==> src/rtl/game_pkg.sv <==
// game_pkg: state encoding and default game constants shared by the player life logic.
package game_pkg;
    typedef enum logic [2:0] {PLAY, DYING, INVULN, LEVEL_WON, GAME_OVER} life_state_t;
    localparam int INIT_LIVES_DEF    = 3;
    localparam int INVULN_FRAMES_DEF = 60;
    localparam int DEATH_FRAMES_DEF  = 45;
endpackage

==> src/rtl/frame_timer.sv <==
// frame_timer: loadable down-counter stepped once per frame; done marks the last frame.
module frame_timer #(
    parameter int TIMER_W = 7
) (
    input  logic               clk,
    input  logic               resetN,
    input  logic               load,
    input  logic [TIMER_W-1:0] load_val,
    input  logic               startOfFrame,
    output logic [TIMER_W-1:0] count,
    output logic               done
);
    always_ff @(posedge clk or negedge resetN)
        if (!resetN)
            count <= '0;
        else if (load)
            count <= load_val;
        else if (startOfFrame && count != '0)
            count <= count - TIMER_W'(1);

    assign done = startOfFrame && count == TIMER_W'(1);
endmodule

==> src/rtl/player_life_manager.sv <==
// player_life_manager: condenses per-pixel collisions into one event per frame, tracks lives and
// runs the play/dying/invulnerable/won/over FSM. Define PLAYER_BLINK_EN to blink while invulnerable.
module player_life_manager
    import game_pkg::*;
#(
    parameter int INIT_LIVES    = INIT_LIVES_DEF,
    parameter int LIVES_W       = 3,
    parameter int INVULN_FRAMES = INVULN_FRAMES_DEF,
    parameter int DEATH_FRAMES  = DEATH_FRAMES_DEF,
    parameter int TIMER_W       = 7
) (
    input  logic               clk,
    input  logic               resetN,
    input  logic               startOfFrame,
    input  logic               player_hit,
    input  logic               player_door_idol,
    input  logic               all_enemies_dead,
    input  logic               restart,
    output logic [LIVES_W-1:0] lives,
    output logic               player_invulnerable,
    output logic               player_dying,
    output logic               player_respawn,
    output logic               level_won,
    output logic               game_over,
    output logic               player_blink
);
    if (DEATH_FRAMES == 0 || INVULN_FRAMES == 0) begin : g_zero_frames
        $error("player_life_manager: DEATH_FRAMES and INVULN_FRAMES must be nonzero");
    end
    if (INIT_LIVES >= 2**LIVES_W || DEATH_FRAMES >= 2**TIMER_W || INVULN_FRAMES >= 2**TIMER_W) begin : g_widths
        $error("player_life_manager: LIVES_W or TIMER_W too narrow");
    end

    life_state_t        state, state_next;
    logic [LIVES_W-1:0] lives_r, lives_next;
    logic               hit_pend, door_pend, restart_go;
    logic               timer_load, timer_done;
    logic [TIMER_W-1:0] timer_val, timer_count;

    assign restart_go = restart && (state == LEVEL_WON || state == GAME_OVER);

    // An overlap in the startOfFrame clk itself belongs to the next frame.
    always_ff @(posedge clk or negedge resetN)
        if (!resetN) begin
            hit_pend  <= 1'b0;
            door_pend <= 1'b0;
        end else begin
            hit_pend  <= !restart_go && (player_hit || (hit_pend && !startOfFrame));
            door_pend <= !restart_go && ((player_door_idol && all_enemies_dead) || (door_pend && !startOfFrame));
        end

    always_comb begin
        state_next     = state;
        lives_next     = lives_r;
        player_respawn = 1'b0;
        case (state)
            PLAY:
                if (startOfFrame && hit_pend) begin
                    state_next = DYING;
                    lives_next = lives_r == '0 ? '0 : lives_r - LIVES_W'(1);
                end else if (startOfFrame && door_pend)
                    state_next = LEVEL_WON;
            DYING:
                if (timer_done) begin
                    state_next     = lives_r == '0 ? GAME_OVER : INVULN;
                    player_respawn = lives_r != '0;
                end
            INVULN:
                if (startOfFrame && door_pend)
                    state_next = LEVEL_WON;
                else if (timer_done)
                    state_next = PLAY;
            LEVEL_WON, GAME_OVER:
                if (restart) begin
                    state_next     = PLAY;
                    lives_next     = LIVES_W'(INIT_LIVES);
                    player_respawn = 1'b1;
                end
            default: state_next = PLAY;
        endcase
    end

    assign timer_load = state_next != state;
    assign timer_val  = state_next == DYING  ? TIMER_W'(DEATH_FRAMES) :
                        state_next == INVULN ? TIMER_W'(INVULN_FRAMES) : '0;

    frame_timer #(.TIMER_W(TIMER_W)) u_timer (
        .clk          (clk),
        .resetN       (resetN),
        .load         (timer_load),
        .load_val     (timer_val),
        .startOfFrame (startOfFrame),
        .count        (timer_count),
        .done         (timer_done)
    );

    always_ff @(posedge clk or negedge resetN)
        if (!resetN) begin
            state               <= PLAY;
            lives_r             <= LIVES_W'(INIT_LIVES);
            lives               <= LIVES_W'(INIT_LIVES);
            player_invulnerable <= 1'b0;
            player_dying        <= 1'b0;
            level_won           <= 1'b0;
            game_over           <= 1'b0;
        end else begin
            state               <= state_next;
            lives_r             <= lives_next;
            lives               <= lives_r;
            player_invulnerable <= state == DYING || state == INVULN;
            player_dying        <= state == DYING;
            level_won           <= state == LEVEL_WON;
            game_over           <= state == GAME_OVER;
        end

`ifdef PLAYER_BLINK_EN
    // Frames spent in INVULN are recovered from the shared timer, so no extra counter is needed.
    logic [TIMER_W-1:0] invuln_elapsed;
    assign invuln_elapsed = TIMER_W'(INVULN_FRAMES) - timer_count;
    always_ff @(posedge clk or negedge resetN)
        if (!resetN)
            player_blink <= 1'b1;
        else
            player_blink <= state != INVULN || invuln_elapsed[2];
`else
    assign player_blink = 1'b1;
`endif
endmodule

==> config.mk <==
export PLATFORM = asap7
export DESIGN_NAME = player_life_manager
export DESIGN_NICKNAME = d
export VERILOG_FILES = /design/src/rtl/game_pkg.sv /design/src/rtl/frame_timer.sv /design/src/rtl/player_life_manager.sv
export SDC_FILE = /design/constraint.sdc
export NUM_CORES = 1
export LEC_CHECK = 0
export BUFFER_PORTS_ARGS = -buffer_cell BUFx2_ASAP7_75t_R
export CAP_MARGIN = 20
export CORE_ASPECT_RATIO = 1.1
export CORE_MARGIN = 1.2
export CORE_UTILIZATION = 40
export CORNER = BC
export DETAILED_ROUTE_END_ITERATION = 7
export PLACE_DENSITY_LB_ADDON = 0.1
export RECOVER_POWER = 100
export SLEW_MARGIN = 10
export SYNTH_ARGS = -nofsm -noshare
export SYNTH_HDL_FRONTEND = slang
export SYNTH_SLANG_ARGS = --single-unit
==> constraint.sdc <==
# times in ps, capacitances in fF
create_clock -name clk -period 234 [get_ports clk]
set_clock_uncertainty 10 [all_clocks]
set_input_delay 11.7 -clock clk [delete_from_list [all_inputs] [get_ports clk]]
set_output_delay 11.7 -clock clk [all_outputs]
set_load 2 [all_outputs]
==> key figures <==
Status
  – Status: complete, no violations

Route
  – Via count: 1,522
  – Post-DRT Antenna Nets: 0
  – Via density: 5.74
  – Total Wirelength: 381 um
  – DR DRC count: 0
  – Detailed Routing Iterations Pass 1: 2
  – Per-cell routed wire length: 1.44 um
  – Number of DRC markers in iteration 0: 30

Setup path
  – CP Cell Sequence: BUFx6f -> AND4x2 -> AND3x1 -> NOR2x1 -> AO21x1 -> AND3x4 -> AO32x1 -> AOI22x1
  – R2R Setup Slk: 3 ps
  – Worst reg2reg endpoint: u_timer.count[4]$_DFFE_PN0P_
  – Crit start category: flop
  – Slowest cell on the critical path: DFFASRHQNx1
  – R2R Path Start: state[1]$_DFF_PN0_
  – Worst Path Max Fanout: 8
  – Data arrival, critical path: 247 ps
  – Setup crit end kind: flop
  – Worst r2r path cells: 8
  – CP Launch Point: state[1]$_DFF_PN0_
  – Crit path largest cell delay: 53 ps
  – Worst Path Required: 250 ps
  – Critical path class: flop to flop

Clock tree
  – CTS Buf Count: 3
  – Clk sink count: 22
  – Bufs on Longest Clock Path: 2
  – Clock root cell: BUFx2
  – Clock slew at the register clock pins of the worst setup and hold paths: 30 ps
  – Clock Latency Late Sink: 36 ps
  – CTS H-tree lvls: 1
  – TritonCTS clock tree: built

Floorplanning
  – Die area: 87.4 um^2
  – Die Width: 9.02 um
  – Initial Util: 42.1%
  – Num rows: 26
  – Core box area: 45.9 um^2
  – I/O Pins: 16
  – Die Span Y: 9.69 um

Layout
  – Core Util, Final: 55.9%
  – Area Growth Syn to Fin: 32.9%
  – Fill cells: 235
  – Share of layout cells above drive strength 1: 37.6%
  – Fin nets: 221
  – Final Cell Area: 25.6 um^2
  – # diodes: 0

STA
  – Setup TNS: 0 ps
  – Rel. slew slack: 74.7%
  – Final WS setup: 2.80 ps
  – Worst Tran Pin Value: 81.1 ps
  – Fin. max-slew vios: 0
  – Min Tclk post-route: 231 ps
  – Period utilisation layout: 98.8%
  – Final hold vios: 0
  – Unrepaired setup endpoints after global routing: true
  – Fmax: 4.33 GHz
  – Setup violations, final: 0
  – Hold_ws: 4.13 ps

Yosys
  – Mapped cell area: 19.3 um^2
  – Mapped Cells: 144
  – Share of the synthesized area in the top cell type: 43.2%
  – Largest area contributor in the netlist: DFFASRHQNx1
  – Register area share after synthesis: 43.2%
  – Post-synth top cells: 25 x INVx1, 22 x DFFASRHQNx1, 12 x AND3x1, 12 x OR3x1, 11 x NAND2x1
  – FF+latch count, synth: 22
  – YS warnings: 1
  – Synthesized area per cell: 0.134 um^2
  – Distinct cells, synth: 35
  – Most frequent cell after synthesis: INVx1
  – FFs w/ async S/R, synth: 100%
  – Top FF cell, synth: DFFASRHQNx1
  – Top cells by area, synth: DFFASRHQNx1 43%, INVx1 5.7%, AND3x1 5.4%

Worst hold path
  – Class of the worst hold path: primary input to async pin

Placement
  – Area post-placement: 23.9 um^2
  – Dpl ws: 4.66 ps
  – DP HPWL: 285 um
  – IO buf count: 14
  – Gp weighted congestion: 0.505

GRT
  – Total gr overflow: 0
  – GRT Overall Usage: 5.59%
  – Largest net degree at the start of global routing: 23
  – First-pass GRT wire length: 618 um
  – Vias in the first global route: 1,403

Power and ir drop
  – Leak: 13.9 nW
  – Maximum vdd ir drop: 5450 uV
  – Pwr/cell area: 33,200 nW/um^2

Run
  – Max Cap Viol: 0
state kept, by name (all words and copies together) (netlist names):
| signal | flops |
|---|---|
| game_over | 1 |
| player_invulnerable | 1 |
| hit_pend | 1 |
| u_timer.count | 7 |
| state | 3 |
| lives_r | 3 |
| door_pend | 1 |
| level_won | 1 |
| lives | 3 |
| player_dying | 1 |
timing repair:
action / 4_1_cts / 5_1_grt
hold buffers: 11 / 0
pin swaps: 0 / 3
resized for setup: 0 / 3
setup buffers: 1 / 5
endpoints found under the hold margin: 26 / 0
setup endpoints to repair: 2 / 4
critical path, delay by kind of cell (launching register included):
kind,cells,cell delay (ps)
AND/OR/NAND/NOR,4,81
flip-flops,1,52
buffers and inverters,1,19
AO/OA/AOI/OAI,3,56
logic make-up (layout without fill, tap and decap cells):
kind of cell	after synthesis	in the layout	synth area share, %
AOI/OAI and AO/OA	28	28	16.3
buffers and inverters	33	80	8.99
and+or+nand+nor	58	58	29.6
DFF	22	22	43.2
xor gates and xnor gates	2	2	1.66
other	1	23	0.227
layer usage:
metal	track usage, %	wire length, um	share of wire (%)	up-vias
M7	0	0	0	-
M6	0	0	0	0
M5	1.82	9	2.4	0
M4	1.20	26	6.8	14
M3	12.6	208	55	70
M2	11.2	136	36	840
M1	-	-	-	598
through the flow:
stage                     power, mW  instances
final                         0.852        265
after global routing          0.888        265
after detailed placement      0.761        244
after CTS                     0.838        260
after floorplan               0.658        166
after global placement        0.759        244
worst max-delay path by stage:
| stage | end | slack [ps] | cells past startpoint |
|---|---|---|---|
| floorplan | u_timer.count[4]$_DFFE_PN0P_ | 0.6 | 8 |
| global route | u_timer.count[4]$_DFFE_PN0P_ | -4 | 8 |
| global placement | u_timer.count[5]$_DFFE_PN0P_ | 7 | 7 |
| detailed placement | u_timer.count[5]$_DFFE_PN0P_ | 5 | 7 |
| CTS | u_timer.count[5]$_DFFE_PN0P_ | 3 | 7 |
| finish | u_timer.count[4]$_DFFE_PN0P_ | 3 | 8 |
placed cells by master (no fill, tap or decap):
cell type    instances
BUFx2               28
INVx1               24
TIEHIx1             23
DFFASRHQNx1         22
BUFx3               22
OR3x1               12
AND3x1              12
NAND2x1             11
AO21x1               7
AND2x2               5
AND4x1               4
AOI21x1              4
AND4x2               4
OAI21x1              4
INVx2                3
OR2x2                3
INVx3                2
NOR2x1               2
OA21x2               2
AO21x2               2
OA211x2              2
AO32x1               2
AND5x2               1
NAND3x2              1
AO221x1              1
AO22x1               1
XOR2x2               1
AOI211x1             1
AND3x4               1
XNOR2x2              1
OAI22x1              1
OR4x1                1
OR2x4                1
AOI22x1              1
BUFx6f               1
layout make-up:
| class | instances | area [um^2] | share of cell area [%] |
|---|---|---|---|
| Inverter | 28 | 1.30 | 5.06 |
| Tie cell | 23 | 1.01 | 3.92 |
| Sequential cell | 22 | 8.34 | 32.5 |
| Clock inverter | 1 | 0.0729 | 0.284 |
| Clock buffer | 3 | 0.219 | 0.853 |
| Multi-Input combinational cell | 88 | 9.30 | 36.3 |
| Tap cell | 52 | 1.52 | 5.91 |
| Timing Repair Buffer | 48 | 3.89 | 15.2 |
power by group:
part	internal, mW	total, mW	switching [mW]	leakage, nW
clock	0.0201	0.0671	0.0471	0.179
combinational	0.286	0.558	0.272	11.3
sequential	0.194	0.227	0.0328	2.44
total	0.500	0.852	0.352	13.9
No activity file was read; power rests on OpenSTA's default activity.
